$ cat src/rtl/alu_sweep_master.sv
// alu_sweep_master: BIST initiator that sweeps all 8 ALU ops over 256 operand pairs and checks results.
// Ports:
//   clk, rst_n            clock, async active-low reset
//   start, abort          begin a sweep (IDLE/DONE only), terminate a running sweep
//   result_in[3:0]        result nibble from the ALU responder
//   op_a, op_b, op_code   registered vector driven toward the ALU (op_code[3] always 0)
//   busy, done, pass      sweep status
//   err_count[7:0]        saturating mismatch count
//   fail_valid, fail_vec[10:0], fail_got[3:0]  first-failure record {op,a,b} and observed result
module alu_sweep_master #(
  parameter int SETTLE_CYCLES = 2
) (
  input  logic        clk,
  input  logic        rst_n,
  input  logic        start,
  input  logic        abort,
  input  logic [3:0]  result_in,
  output logic [3:0]  op_a,
  output logic [3:0]  op_b,
  output logic [3:0]  op_code,
  output logic        busy,
  output logic        done,
  output logic        pass,
  output logic [7:0]  err_count,
  output logic        fail_valid,
  output logic [10:0] fail_vec,
  output logic [3:0]  fail_got
);
  typedef enum logic [2:0] {IDLE, DRIVE, SETTLE, CHECK, DONE} state_t;
  state_t state_q, state_d;
  logic [10:0] idx_q, idx_d, fail_vec_q, fail_vec_d;
  logic [3:0] cnt_q, cnt_d, op_a_q, op_a_d, op_b_q, op_b_d, op_code_q, op_code_d, fail_got_q, fail_got_d;
  logic [7:0] err_q, err_d;
  logic busy_q, busy_d, done_q, done_d, pass_q, pass_d, fail_valid_q, fail_valid_d;
  logic [3:0] expected;
  always_comb begin
    expected = 4'h0;
    case (op_code_q[2:0])
      3'd0: expected = op_a_q + op_b_q;
      3'd1: expected = op_a_q - op_b_q;
      3'd2: expected = op_a_q & op_b_q;
      3'd3: expected = op_a_q | op_b_q;
      3'd4: expected = (op_a_q == op_b_q) ? 4'hF : 4'h0;
      3'd5: expected = ~op_a_q;
      3'd6: expected = (op_a_q > op_b_q) ? 4'hF : 4'h0;
      default: expected = (op_a_q < op_b_q) ? 4'hF : 4'h0;
    endcase
  end
  always_comb begin
    state_d      = state_q;
    idx_d        = idx_q;
    cnt_d        = cnt_q;
    op_a_d       = op_a_q;
    op_b_d       = op_b_q;
    op_code_d    = op_code_q;
    err_d        = err_q;
    fail_valid_d = fail_valid_q;
    fail_vec_d   = fail_vec_q;
    fail_got_d   = fail_got_q;
    // abort pre-empts everything, including the CHECK comparison of the current vector
    if (abort && busy_q) state_d = IDLE;
    else begin
      case (state_q)
        IDLE, DONE: if (start) begin
          state_d      = DRIVE;
          idx_d        = '0;
          err_d        = '0;
          fail_valid_d = 1'b0;
          fail_vec_d   = '0;
          fail_got_d   = '0;
        end
        DRIVE: begin
          op_code_d = {1'b0, idx_q[10:8]};
          op_a_d    = idx_q[7:4];
          op_b_d    = idx_q[3:0];
          cnt_d     = 4'(SETTLE_CYCLES - 1);
          state_d   = (SETTLE_CYCLES == 0) ? CHECK : SETTLE;
        end
        SETTLE: begin
          state_d = (cnt_q == 4'd0) ? CHECK : SETTLE;
          cnt_d   = cnt_q - 4'd1;
        end
        CHECK: begin
          if (result_in != expected) begin
            err_d = err_q + 8'(err_q != 8'hFF);
            if (!fail_valid_q) begin
              fail_valid_d = 1'b1;
              fail_vec_d   = {op_code_q[2:0], op_a_q, op_b_q};
              fail_got_d   = result_in;
            end
          end
          state_d = (idx_q == 11'h7FF) ? DONE : DRIVE;
          idx_d   = idx_q + 11'd1;
        end
        default: state_d = IDLE;
      endcase
    end
    busy_d = (state_d == DRIVE) || (state_d == SETTLE) || (state_d == CHECK);
    done_d = state_d == DONE;
    pass_d = done_d && (err_d == 8'd0);
  end
  always_ff @(posedge clk or negedge rst_n) begin
    if (!rst_n) begin
      state_q      <= IDLE;
      idx_q        <= '0;
      cnt_q        <= '0;
      op_a_q       <= '0;
      op_b_q       <= '0;
      op_code_q    <= '0;
      err_q        <= '0;
      fail_valid_q <= 1'b0;
      fail_vec_q   <= '0;
      fail_got_q   <= '0;
      busy_q       <= 1'b0;
      done_q       <= 1'b0;
      pass_q       <= 1'b0;
    end else begin
      state_q      <= state_d;
      idx_q        <= idx_d;
      cnt_q        <= cnt_d;
      op_a_q       <= op_a_d;
      op_b_q       <= op_b_d;
      op_code_q    <= op_code_d;
      err_q        <= err_d;
      fail_valid_q <= fail_valid_d;
      fail_vec_q   <= fail_vec_d;
      fail_got_q   <= fail_got_d;
      busy_q       <= busy_d;
      done_q       <= done_d;
      pass_q       <= pass_d;
    end
  end
  assign op_a       = op_a_q;
  assign op_b       = op_b_q;
  assign op_code    = op_code_q;
  assign busy       = busy_q;
  assign done       = done_q;
  assign pass       = pass_q;
  assign err_count  = err_q;
  assign fail_valid = fail_valid_q;
  assign fail_vec   = fail_vec_q;
  assign fail_got   = fail_got_q;
endmodule

$ cat config.mk
export PLATFORM = ihp-sg13g2
export DESIGN_NAME = alu_sweep_master
export DESIGN_NICKNAME = d
export VERILOG_FILES = /design/src/rtl/alu_sweep_master.sv
export SDC_FILE = /design/constraint.sdc
export NUM_CORES = 1
export LEC_CHECK = 0
export ABC_CLOCK_PERIOD_IN_PS = 3700
export BUFFER_PORTS_ARGS = -buffer_cell sg13g2_buf_2
export CAP_MARGIN = 25
export CORE_MARGIN = 22
export CORE_UTILIZATION = 60
export DETAILED_ROUTE_END_ITERATION = 10
export GPL_TIMING_DRIVEN = 0
export PLACE_DENSITY = 0.94
export SLEW_MARGIN = 25
export SYNTH_ARGS = -nofsm -noshare
export SYNTH_HDL_FRONTEND = slang
export SYNTH_SLANG_ARGS = --single-unit
$ cat constraint.sdc
create_clock -name clk -period 3.7 [get_ports clk]
set_input_delay 0.74 -clock clk [delete_from_list [all_inputs] [get_ports clk]]
set_output_delay 0.74 -clock clk [all_outputs]
set_load 0.03 [all_outputs]
* After elaboration in Yosys (flattened, before gate mapping)
Cells that the tools add are included.
** Word-level totals
- Flip-flop bits (word level) :: 56
- Word-level logic and storage cells :: 87
- Output and inout bits :: 39
- Input bits :: 8
** Cells by class
- Bitwise gates (word level) :: 4
- Muxes and demuxes :: 26
- Reduce and logical (&&, ||, !) cells :: 16
- $add $sub $neg :: 5
- Equal/unequal tests :: 21
- Order comparisons :: 2
** Operator list (count)
- $pmux 11 s2 :: 2
- $mux 11 :: 3
- $pmux 4 s7 :: 1
- $mux 4 :: 6
- $mux 8 :: 3
- $eq 3x2->1 const B :: 6
- $pmux 4 s2 :: 2
- $pmux 8 s2 :: 1
- $eq 3x3->1 const B :: 5
- $pmux 3 s4 :: 1
- $add 11x1->11 const B :: 1
- $eq 11x11->1 const B :: 1
- $eq 3x1->1 const B :: 3
- $mux 3 :: 3
- $add 8x1->8 :: 1
- $logic_not 8->1 :: 1
- $ne 8x8->1 const B :: 1
- $logic_not 3->1 :: 2
- $ne 2x2->1 const B :: 3
- $reduce_and 5->1 :: 1
- $add 4x4->4 :: 1
- $and 4x4->4 :: 1
- $eq 4x4->1 :: 1
- $gt 4x4->1 :: 1
- other kinds (17) :: 23

* Depth between registers and ports, before layout
Gate-level depths: netlist of run 1.
- Word-level depth :: 9
- Gate-level depth with buffers :: 14
- Depth with buffers taken out :: 11

* Least setup slack after synthesis of run 1
OpenSTA, ideal clock, no wires.
- Path type :: register -> register
- Start :: register op_b_q[0], in the netlist op_b[0]
- End :: register fail_got_q[3], in the netlist fail_got[3]
- Path slack :: 1.640 ns
- Data required time :: 3.573 ns
- Arrival :: 1.933 ns
- Cell stages (with the launch flop) :: 14
- Setup time :: 0.127 ns
- Buffers on the path :: 2
- Clock period less this slack :: 2.060 ns
- Path through :: dfrbpq_1 -> buf_8 -> xor2_1 -> nor4_2 -> nor4_1 -> a221oi_1 -> nand3_1 -> a221oi_1 -> xor2_1 -> a21oi_1 -> o21ai_1 -> buf_4 -> nand2_1 -> o21ai_1
** Between the ends
- Cells in the longest elaborated chain, start to end :: 6
- Elaborated cells between the ends (all ways) :: 14
- Those cells by class :: add/sub: 2; order compare: 2; eq/ne: 3; mux: 4; bitwise: 2; reduce/logical: 1
** Ends and longest elaborated chain
- from (decl) :: RTL line 32 : logic [3:0] cnt_q, cnt_d, op_a_q, op_a_d, op_b_q, op_b_d, op_code_q, op_code_d, fail_got_q, fail_got_d;
- from (signal assigned) :: RTL line 122 : op_b_q <= op_b_d;
- $lt 4x4->1, or another cell as far along :: RTL line 46 : default: expected = (op_a_q < op_b_q) ? 4'hF : 4'h0;
- $mux 4 (on tied branches) :: RTL line 46, 43, 45
- $pmux 4 s7 * :: RTL line 38 : case (op_code_q[2:0])
- $ne 4x4->1 * :: RTL line 84 : if (result_in != expected) begin
- $ne 2x2->1 (no source line) *
- $reduce_and 5->1 (no source line) *
- to (signal assigned) :: RTL line 127 : fail_got_q <= fail_got_d;
- to (decl) :: RTL line 32
Mark *: on every way between the ends. The rest lies on a longest branch, timed or not.
A chain may end at the register's enable or synchronous reset.

* Final worst setup path of run 1
- Start :: register op_b_q[0], in the netlist op_b[0]
- End :: register fail_vec_q[8], in the netlist fail_vec[8]
** Between the ends
- Cells in the longest elaborated chain, start to end :: 6
- Elaborated cells between the ends (all ways) :: 14
- Those cells by class :: add/sub: 2; order compare: 2; eq/ne: 3; mux: 4; bitwise: 2; reduce/logical: 1
** Ends and longest elaborated chain
- $lt 4x4->1, or another cell as far along :: RTL line 46
- $mux 4 (on tied branches) :: RTL line 46, 43, 45
- $pmux 4 s7 * :: RTL line 38
- $ne 4x4->1 * :: RTL line 84
- $ne 2x2->1 (no source line) *
- $reduce_and 5->1 (no source line) *
- to (signal assigned) :: RTL line 126 : fail_vec_q <= fail_vec_d;
- to (decl) :: RTL line 31 : logic [10:0] idx_q, idx_d, fail_vec_q, fail_vec_d;
Marks and branches as above.

==> metrics.yaml, run 1 <==
maxcap_violations: 0
grt_start_max_net_pins: 9
dp_hpwl_mm: 11.1
headroom_to_the_max_slew_limit_pct: 88.4
ctsResizeCount: 0
pwr-share-clk_pct: 12.8
achievable-frequency_mhz: 323
drc_errors: 0
n_antenna_cell: 0
cts_max_level: 3
worst_ir_drop_vdd_mv: 3.21
worst_slew_pin_slew_ns: 0.290
crit_path_max_fanout: 8
stdcell_count: 535
cts_root_buf: "buf_4"
remaining_antenna_violation_count: 0
rsz_0062_raised_after_global_routing: "no"
drt-pass1-iter-count: 5
gp_congestion: 0.504
floorplan.die_area_mm2: 0.0217
final_nets: 544
synth.cell_area_mm2: 0.00641
timing.clock.skew_ns: 0.00897
hold_violations: 0
regToRegStartpoint: "op_b[0]$_DFFE_PN0P_"
cts_tree: "built"
initial_core_util_pct: 60.9
io_buffers: 45
sw_frac_of_total_pct: 29.7
post_dp_cell_area_mm2: 0.00706
worstSetupStartpointType: "flip-flop"
die_h_um: 147
drv_fanout: 0
internal_power_contribution_w: 0.00120
synthesis.instances: 447
period_minus_slack_ns: 3.10
total_power_w: 0.00170
initialDrtViolationCount: 346
power.static_leakage_nw: 242
post_synthesis_net_count: 455
setup_tns_final_ns: 0
regToRegEndpoint: "fail_vec[8]$_DFFE_PN0P_"
cts_hold_fix_bufs: 0
cts_sinks: 55
routed-via-count: 3636
layout-area-overhead-vs-synth_pct: 12.2
postRouteWirelength_mm: 13.9
hp-class: "flip-flop to flip-flop"
endpoint_kind: "flip-flop"
combPwrFrac_pct: 31.7
fp-row-count: 27
ys_seq_area_share_pct: 42.0
layout.cell_area.non_filler_mm2: 0.00719
die_w_um: 147
max-clock-path-buffers: 2
place_inst: 525
worstHoldStart: "fail_vec[6]$_DFFE_PN0P_"
fin_hold_ws_ns: 0.288
floorplan.core_area_mm2: 0.0105
critical_path_arrival_ns: 3.21
reg2reg_slack_ns: 0.60
whs_path_depth: 2
insertion_delay_ns: 0.24
post_drt_wl_per_cell_um: 25.9
vias_per_cell: 6.80
synth_seq_cells: 55
power.density_mw_per_mm2: 236
final.period_utilization_pct: 83.8
cts-buffers-inserted: 9
grt_pass1_wl_mm: 21.4
sequentialPowerShare_pct: 55.4
hold_path_end: "fail_vec[6]$_DFFE_PN0P_"
post_cts.repair.setup_buffers: 0
grt.overflow.total: 0
report.final.slew_viol_count: 0
synth-main-ff-cell: "dfrbpq_1"
track_usage_pct: 8.60
run_status: "complete, no violations"
synthesis.area_per_instance_um2: 14.3
crit_type: "flip-flop to flip-flop"
yosys.cell_types.count: 32
synth.yosys.warnings: 1
grt_antenna_before_repair: 0
reg2reg_depth: 16
path_clk_slew_ns: 0.05
taps: 0
final_layout_size_suffix_gt1_share_pct: 12.7
via_count_of_the_first_global_routing_pass: 3296
crit_required_ns: 3.81
total_switching_power_w: 0.000504
top_level_ports: 47
report.final.setup_viol: 0
## cells by family after synthesis
family | Yosys count | share of synthesized area, %
xor gates and xnor gates | 10 | 2.26
other | 1 | 0.113
DFF | 55 | 42.0
muxes | 14 | 3.96
buffers and inverters | 55 | 7.16
AOI/OAI and AO/OA | 130 | 19.9
and+or+nand+nor | 182 | 24.6
## stage by stage
step	setup slack (ns)	util, %
final	0.600	68.3
after global routing	0.402	68.3
after CTS	0.649	68.3
after detailed placement	0.669	67.0
after global placement	1.39	64.7
after floorplan	1.64	-
## registers in the layout, summed over array words and instances, names as in the netlist
name,cells
busy,1
cnt_q,4
done,1
err_count,8
fail_got,4
fail_valid,1
fail_vec,11
idx_q,11
op_a,4
op_b,4
op_code,3
pass,1
state_q,2
## cells in the final DEF (no fill, tap or decap)
cell | netlist | final
a21o_1 | 8 | 8
a21oi_1 | 32 | 32
a221oi_1 | 7 | 7
a22oi_1 | 15 | 15
and2_1 | 12 | 12
and3_1 | 2 | 2
and4_1 | 2 | 2
buf_1 | 23 | 56
buf_2 | 5 | 50
buf_4 | 3 | 12
buf_8 | 4 | 4
dfrbpq_1 | 55 | 55
inv_1 | 20 | 21
mux2_1 | 14 | 14
nand2_1 | 67 | 67
nand2_2 | 1 | 1
nand2b_1 | 11 | 11
nand3_1 | 21 | 21
nand3b_1 | 3 | 3
nand4_1 | 7 | 7
nor2_1 | 23 | 23
nor2b_1 | 14 | 14
nor3_1 | 4 | 4
nor4_1 | 4 | 4
nor4_2 | 1 | 1
o21ai_1 | 68 | 68
or2_1 | 4 | 4
or3_1 | 4 | 4
or4_1 | 2 | 2
tielo | 1 | 1
xnor2_1 | 2 | 2
xor2_1 | 8 | 8
## worst max-delay path by stage
stage / from / endpoint / slack, ns / cells after the start
CTS: op_b[0]$_DFFE_PN0P_ / fail_vec[8]$_DFFE_PN0P_ / 0.65 / 16
global placement: op_b[0]$_DFFE_PN0P_ / fail_got[3]$_DFFE_PN0P_ / 1.39 / 13
floorplan: op_b[0]$_DFFE_PN0P_ / fail_got[3]$_DFFE_PN0P_ / 1.64 / 13
finish: op_b[0]$_DFFE_PN0P_ / fail_vec[8]$_DFFE_PN0P_ / 0.60 / 16
global route: op_b[0]$_DFFE_PN0P_ / fail_vec[8]$_DFFE_PN0P_ / 0.40 / 16
detailed placement: op_b[0]$_DFFE_PN0P_ / fail_vec[8]$_DFFE_PN0P_ / 0.67 / 16
## synthesized netlist by cell type (3+ instances only)
library cell | n | area, um^2
o21ai_1 | 68 | 617
nand2_1 | 67 | 486
dfrbpq_1 | 55 | 2690
a21oi_1 | 32 | 290
buf_1 | 23 | 167
nor2_1 | 23 | 167
nand3_1 | 21 | 191
inv_1 | 20 | 109
a22oi_1 | 15 | 163
mux2_1 | 14 | 254
nor2b_1 | 14 | 127
and2_1 | 12 | 109
nand2b_1 | 11 | 99.8
a21o_1 | 8 | 102
xor2_1 | 8 | 116
a221oi_1 | 7 | 102
nand4_1 | 7 | 76.2
buf_2 | 5 | 45.4
buf_8 | 4 | 94.3
nor3_1 | 4 | 36.3
nor4_1 | 4 | 43.5
or2_1 | 4 | 36.3
or3_1 | 4 | 50.8
buf_4 | 3 | 43.5
nand3b_1 | 3 | 38.1
## routing by layer
layer | wire length [um] | vias to the layer above | global-route usage, %
Metal1 | - | 1782 | -
Metal2 | 7070 | 1631 | 23.6
Metal3 | 5580 | 221 | 11.9
Metal4 | 1200 | 2 | 0.451
Metal5 | 3 | - | 0
## critical path: stages (launching register included)
cell      delay, ns
dfrbpq_1       0.22
buf_8          0.09
buf_1          0.18
xor2_1         0.20
nor4_2         0.23
nor4_1         0.10
a221oi_1       0.29
nand3_1        0.13
a221oi_1       0.22
xor2_1         0.30
a21oi_1        0.12
o21ai_1        0.20
buf_8          0.13
buf_1          0.18
buf_8          0.13
buf_1          0.16
o21ai_1        0.10
## power by group through the flow
stage	combinational (W)	sequential, W	clock (W)
3_5_place_dp	0.000533	0.000954	0
3_3_place_gp	0.000479	0.000950	0
5_1_grt	0.000581	0.000947	0.000244
6_report	0.000540	0.000942	0.000218
2_1_floorplan	0.000332	0.000983	0
4_1_cts	0.000535	0.000942	0.000224
## final cells by class
cell class / instances / area, um^2
fillers: 546 / 3340
multi-input cells: 336 / 3250
flip-flops and latches: 55 / 2690
repair buffers: 78 / 648
plain buffers: 35 / 350
clock buffers: 9 / 131
inverters: 20 / 109
tie cells: 1 / 7.26
clock inverters: 1 / 5.44
Power figures use the tool's default switching activity.
==> inputs of run 2 (changes only) <==
Settings changed: ABC_CLOCK_PERIOD_IN_PS 3700 to 2700, CORE_UTILIZATION 60 to 53, PLACE_DENSITY 0.94 to 0.89.
Clock period 3.7 ns to 2.7 ns, I/O delays scaled along.
==> run 2 against run 1 <==
Count of clock-buffer cells in the layout unchanged. Die area up 9.2%. Clock skew up 0.0066 ns. Largest cell class unchanged.
==> metrics.yaml, run 2 (synthesized netlist as in run 1, its figures left out) <==
path_clk_slew_ns: 0.05
whs_path_depth: 2
power.static_leakage_nw: 300
combPwrFrac_pct: 32.3
drc_errors: 0
hold_violations: 0
timing.clock.skew_ns: 0.0156
run_status: "complete, no violations"
timing.final.ws_setup_ns: 0.0571
report.final.slew_viol_count: 0
initial_core_util_pct: 55.3
cts_max_level: 3
layout-area-overhead-vs-synth_pct: 14.4
cts_sinks: 55
postRouteWirelength_mm: 14.5
wl_metal4_mm: 1.29
reg2reg_depth: 19
sw_frac_of_total_pct: 29.8
power.density_mw_per_mm2: 320
worst_ir_drop_vdd_mv: 4.96
area_occupied_by_multi_input_gates_mm2: 0.00327
detail_route.wirelength.metal2_mm: 7.27
setup_tns_final_ns: 0
total_switching_power_w: 0.000700
crit_required_ns: 2.79
place_worst_setup_slack_ns: -0.317
die_w_um: 154
final_layout_size_suffix_gt1_share_pct: 14.8
routed-via-count: 3689
cts_root_buf: "buf_4"
crit_type: "flip-flop to flip-flop"
grt_pass1_wl_mm: 22.1
period_minus_slack_ns: 2.64
layout.filler_cells: 622
report.final.setup_viol: 0
drt-pass1-iter-count: 4
insertion_delay_ns: 0.24
initialDrtViolationCount: 430
max-clock-path-buffers: 2
floorplan.die_area_mm2: 0.0237
headroom_to_the_max_slew_limit_pct: 89.7
grt.overflow.total: 0
mostFrequentLayoutCells: "o21ai_1 (68), nand2_1 (67), buf_1 (63)"
layout.cells.most_common: "o21ai_1"
io_buffers: 45
endpoint_kind: "flip-flop"
grt_start_max_net_pins: 9
fp-row-count: 28
floorplan.core_area_mm2: 0.0116
worst_slew_pin_slew_ns: 0.258
hp-class: "flip-flop to flip-flop"
taps: 0
gp_congestion: 0.521
worstSetupStartpointType: "flip-flop"
maxcap_violations: 0
n_antenna_cell: 0
pwr-share-clk_pct: 12.8
achievable-frequency_mhz: 378
vias_per_cell: 6.72
critical_path_arrival_ns: 2.73
crit_path_max_fanout: 8
grt_antenna_before_repair: 0
track_usage_pct: 8.15
cts-buffers-inserted: 9
dp_hpwl_mm: 11.1
remaining_antenna_violation_count: 0
via_count_of_the_first_global_routing_pass: 3457
internal_power_contribution_w: 0.00165
cts_tree: "built"
metal3_wire_len_mm: 5.94
sequentialPowerShare_pct: 54.9
top_level_ports: 47
final_nets: 558
drv_fanout: 0
seqCellArea_mm2: 0.00270
die_h_um: 154
post_drt_wl_per_cell_um: 26.5
final.period_utilization_pct: 97.9
## run 2: changes by cell type in the layout (fill, tap and decap cells not counted)
cell	before	now
nor4_2	1	2
and2_1	12	11
dfrbpq_1	55	53
a21oi_1	32	30
a21oi_2	0	2
buf_1	56	63
buf_2	50	57
dfrbpq_2	0	2
nor4_1	4	3
and2_2	0	1
## run 2: power groups by stage
stage | clock network [W] | registers [W] | logic, W
global placement | 0 | 0.00130 | 0.000660
floorplan | 0 | 0.00135 | 0.000456
CTS | 0.000312 | 0.00129 | 0.000740
detailed placement | 0 | 0.00131 | 0.000728
global route | 0.000336 | 0.00130 | 0.000826
finish | 0.000302 | 0.00129 | 0.000758
## run 2: layout make-up
class                           instances  area share (%)
Timing Repair Buffer                   92            10.4
Tie cell                                1          0.0989
Multi-Input combinational cell        336            44.6
Sequential cell                        55            36.8
Clock buffer                            9            1.78
Clock inverter                          1          0.0742
Buffer                                 35            4.77
Inverter                               20            1.48
## run 2: worst paths after layout
path,startpoint,endpoint,slack [ns]
setup / recovery,op_b[0]$_DFFE_PN0P_,pass$_DFF_PN0_,0.06
hold / removal,fail_vec[0]$_DFFE_PN0P_,fail_vec[0]$_DFFE_PN0P_,0.29
setup reg to reg,op_b[0]$_DFFE_PN0P_,pass$_DFF_PN0_,0.06
hold reg to reg,fail_vec[0]$_DFFE_PN0P_,fail_vec[0]$_DFFE_PN0P_,0.29
max in group asynchronous,rst_n,fail_vec[5]$_DFFE_PN0P_,1.47
min in group asynchronous,rst_n,idx_q[9]$_DFFE_PN0P_,0.63
## run 2: layer usage
layer	part of all wire (%)	track usage [%]	up-vias
Metal1	-	-	1794
Metal3	41	11.6	206
Metal5	0.18	0	-
Metal4	8.9	0.797	6
Metal2	50	21.5	1683
## run 2: worst max-delay path, stage by stage, from the launching register on
cell and delay [ns]:
dfrbpq_1 0.22, buf_8 0.09, buf_2 0.13, xor2_1 0.12, nor4_2 0.17, nor4_1 0.11
a221oi_1 0.23, nand3_1 0.12, a221oi_1 0.11, buf_2 0.13, buf_1 0.08, buf_1 0.07
buf_1 0.07, buf_1 0.06, buf_1 0.07, xnor2_1 0.08, o21ai_1 0.20, or4_1 0.13
nand3_1 0.13, nor4_2 0.17
## run 2: stage by stage
stage	hold WS [ns]	total power [W]	cell area, um^2	util, %	std cells
final	0.285	0.00235	7340	63.3	549
after detailed placement	0.275	0.00203	7060	60.9	525
after global routing	0.301	0.00246	7340	63.3	549
after global placement	0.272	0.00196	6820	58.9	492
after floorplan	0.280	0.00180	6410	-	447
after CTS	0.289	0.00234	7270	62.8	544
## run 2: what timing repair did
| action | in CTS | in global routing |
|---|---|---|
| resized for setup | 2 | 10 |
| hold buffers | 0 | 0 |
| setup buffers | 9 | 5 |
| pin swaps | 4 | 8 |
| setup endpoints to repair | 15 | 11 |
==> inputs of run 3 (changes only) <==
--- a/config.mk
+++ b/config.mk
@@ -11,6 +11,6 @@
 export CORE_MARGIN = 22
-export CORE_UTILIZATION = 53
+export CORE_UTILIZATION = 43
 export DETAILED_ROUTE_END_ITERATION = 10
 export GPL_TIMING_DRIVEN = 0
-export PLACE_DENSITY = 0.89
+export PLACE_DENSITY = 0.76
 export SLEW_MARGIN = 25
==> constraint.sdc (replaced) <==
create_clock -name clk -period 2.7 [get_ports clk]
set_input_delay 0.81 -clock clk [delete_from_list [all_inputs] [get_ports clk]]
set_output_delay 0.81 -clock clk [all_outputs]
set_load 0.03 [all_outputs]
==> run 3 against run 2 <==
Sequential power about the same. Count of clock-buffer cells in the layout unchanged. Sequential cell count unchanged. Critical path depth down 2. Clock skew down 0.0097 ns. Setup slack better by 0.13 ns. Non-clock buffer count down 4. Via count down 3.1%. Critical endpoint is now fail_vec[6]$_DFFE_PN0P_. Largest cell class unchanged.
==> metrics.yaml, run 3 (synthesized netlist as in run 1, its figures left out) <==
power.static_leakage_nw: 494
cts_sinks: 55
crit_path_max_fanout: 8
cts_tree: "built"
final_layout_size_suffix_gt1_share_pct: 14.3
worst_slew_pin_slew_ns: 0.247
floorplan.core_area_mm2: 0.0147
total_power_w: 0.00234
headroom_to_the_max_slew_limit_pct: 90.2
grt.overflow.total: 0
wl_metal4_um: 807
total_switching_power_w: 0.000691
rsz_0062_raised_after_global_routing: "no"
drt-pass1-iter-count: 4
path_clk_slew_ns: 0.05
worstSetupStartpointType: "flip-flop"
final_nets: 554
fin_hold_ws_ns: 0.285
cts_hold_fix_bufs: 0
period_minus_slack_ns: 2.51
layout.filler_cells: 897
track_usage_pct: 6.88
layout.cells.most_common: "o21ai_1"
cts-buffers-inserted: 9
die_h_um: 166
dp_hpwl_mm: 11.2
grt_antenna_before_repair: 0
routed-via-count: 3576
achievable-frequency_mhz: 398
run_status: "complete, no violations"
detail_route.wirelength.metal2_mm: 7.24
grt_pass1_wl_mm: 22.3
n_antenna_cell: 0
max-clock-path-buffers: 2
hold_violations: 0
top_level_ports: 47
grt_start_max_net_pins: 9
maxcap_violations: 0
reg2reg_slack_ns: 0.19
layout-area-overhead-vs-synth_pct: 13.7
sequentialPowerShare_pct: 55.1
postRouteWirelength_mm: 14.1
fp-row-count: 32
timing.final.ws_setup_ns: 0.190
report.final.slew_viol_count: 0
slowest_stage: "dfrbpq_1"
floorplan.die_area_mm2: 0.0276
crit_chain: "buf_8 > buf_2 > xor2_1 > nor4_2 > nor4_1 > a221oi_1 > nand3_1 > a221oi_1 > buf_2 > xor2_1 > a21oi_1 > o21ai_1 > buf_8 > buf_2 > buf_8 > buf_2 > o21ai_1"
sw_frac_of_total_pct: 29.5
crit_required_ns: 2.82
crit_type: "flip-flop to flip-flop"
hp-class: "flip-flop to flip-flop"
place_inst: 525
initial_core_util_pct: 43.5
internal_power_contribution_w: 0.00165
io_buffers: 45
timing.critical_path.slowest_cell_delay_ns: 0.22
gp_congestion: 0.526
drc_errors: 0
pwr-share-clk_pct: 12.7
cts_root_buf: "buf_4"
vias_per_cell: 6.56
die_w_um: 166
initialDrtViolationCount: 198
critical_path_arrival_ns: 2.63
taps: 0
drv_fanout: 0
power.density_mw_per_mm2: 321
report.final.setup_viol: 0
via_count_of_the_first_global_routing_pass: 3448
remaining_antenna_violation_count: 0
worst_ir_drop_vdd_mv: 3.31
metal3_wire_len_mm: 6.00
mostFrequentLayoutCells: "o21ai_1 (68), nand2_1 (67), buf_2 (59)"
final.period_utilization_pct: 93.0
insertion_delay_ns: 0.24
setup_tns_final_ns: 0
post_drt_wl_per_cell_um: 25.8
cts_max_level: 3
stdcell_count: 545
path_common_cell: "buf_2"
place_worst_setup_slack_ns: -0.300
combPwrFrac_pct: 32.2
endpoint_kind: "flip-flop"
timing.clock.skew_ns: 0.00594
==> run 3: layout make-up <==
cell class	count	area [um^2]	area share, %
multi-input cells	336	3260	44.7
tie cells	1	7.26	0.0996
clock buffers	9	131	1.79
repair buffers	88	737	10.1
plain buffers	35	350	4.80
clock inverters	1	5.44	0.0747
flip-flops and latches	55	2690	37.0
inverters	20	109	1.49
==> run 3: worst paths after layout <==
| path | from | to | cells after the start |
|---|---|---|---|
| max reg2reg | op_b[0]$_DFFE_PN0P_ | fail_vec[6]$_DFFE_PN0P_ | 17 |
| min | fail_vec[7]$_DFFE_PN0P_ | fail_vec[7]$_DFFE_PN0P_ | 2 |
| max | op_b[0]$_DFFE_PN0P_ | fail_vec[6]$_DFFE_PN0P_ | 17 |
| min reg2reg | fail_vec[7]$_DFFE_PN0P_ | fail_vec[7]$_DFFE_PN0P_ | 2 |
| min in group asynchronous | rst_n | op_code[1]$_DFFE_PN0P_ | 2 |
| max in group asynchronous | rst_n | idx_q[4]$_DFFE_PN0P_ | 5 |
==> run 3: worst max-delay path, delay by kind of cell (launching register included) <==
family	cells	cell delay, ns
xor gates and xnor gates	2	0.25
AOI/OAI and AO/OA	5	0.67
and+or+nand+nor	3	0.43
buffers and inverters	7	0.83
DFF	1	0.22
==> run 3: power groups by stage <==
stage | Clock, W | Combinational (W) | Sequential [W]
3_3_place_gp | 0 | 0.000670 | 0.00130
5_1_grt | 0.000338 | 0.000823 | 0.00129
4_1_cts | 0.000309 | 0.000738 | 0.00129
3_5_place_dp | 0 | 0.000732 | 0.00131
6_report | 0.000298 | 0.000753 | 0.00129
2_1_floorplan | 0 | 0.000456 | 0.00135
==> run 3: what timing repair did <==
| item | 4_1_cts | 5_1_grt |
|---|---|---|
| setup buffers | 5 | 5 |
| hold endpoints to repair | 0 | 0 |
| setup endpoints to repair | 15 | 15 |
| gates resized for setup | 1 | 7 |
| pin swaps | 3 | 7 |
==> run 3: metrics by stage <==
step,utilization [%],cell area [um^2]
finish,49.4,7290
global route,49.4,7290
CTS,49.1,7240
detailed placement,47.9,7060
global placement,46.2,6820
floorplan,-,6410
==> run 3: layer usage <==
metal   global-route usage, %  up-vias  share of wire (%)
Metal1                      -     1788                  -
Metal2                   17.6     1648                 51
Metal3                   10.5      133                 43
Metal4                  0.277        7                5.7
Metal5                      0        -               0.23
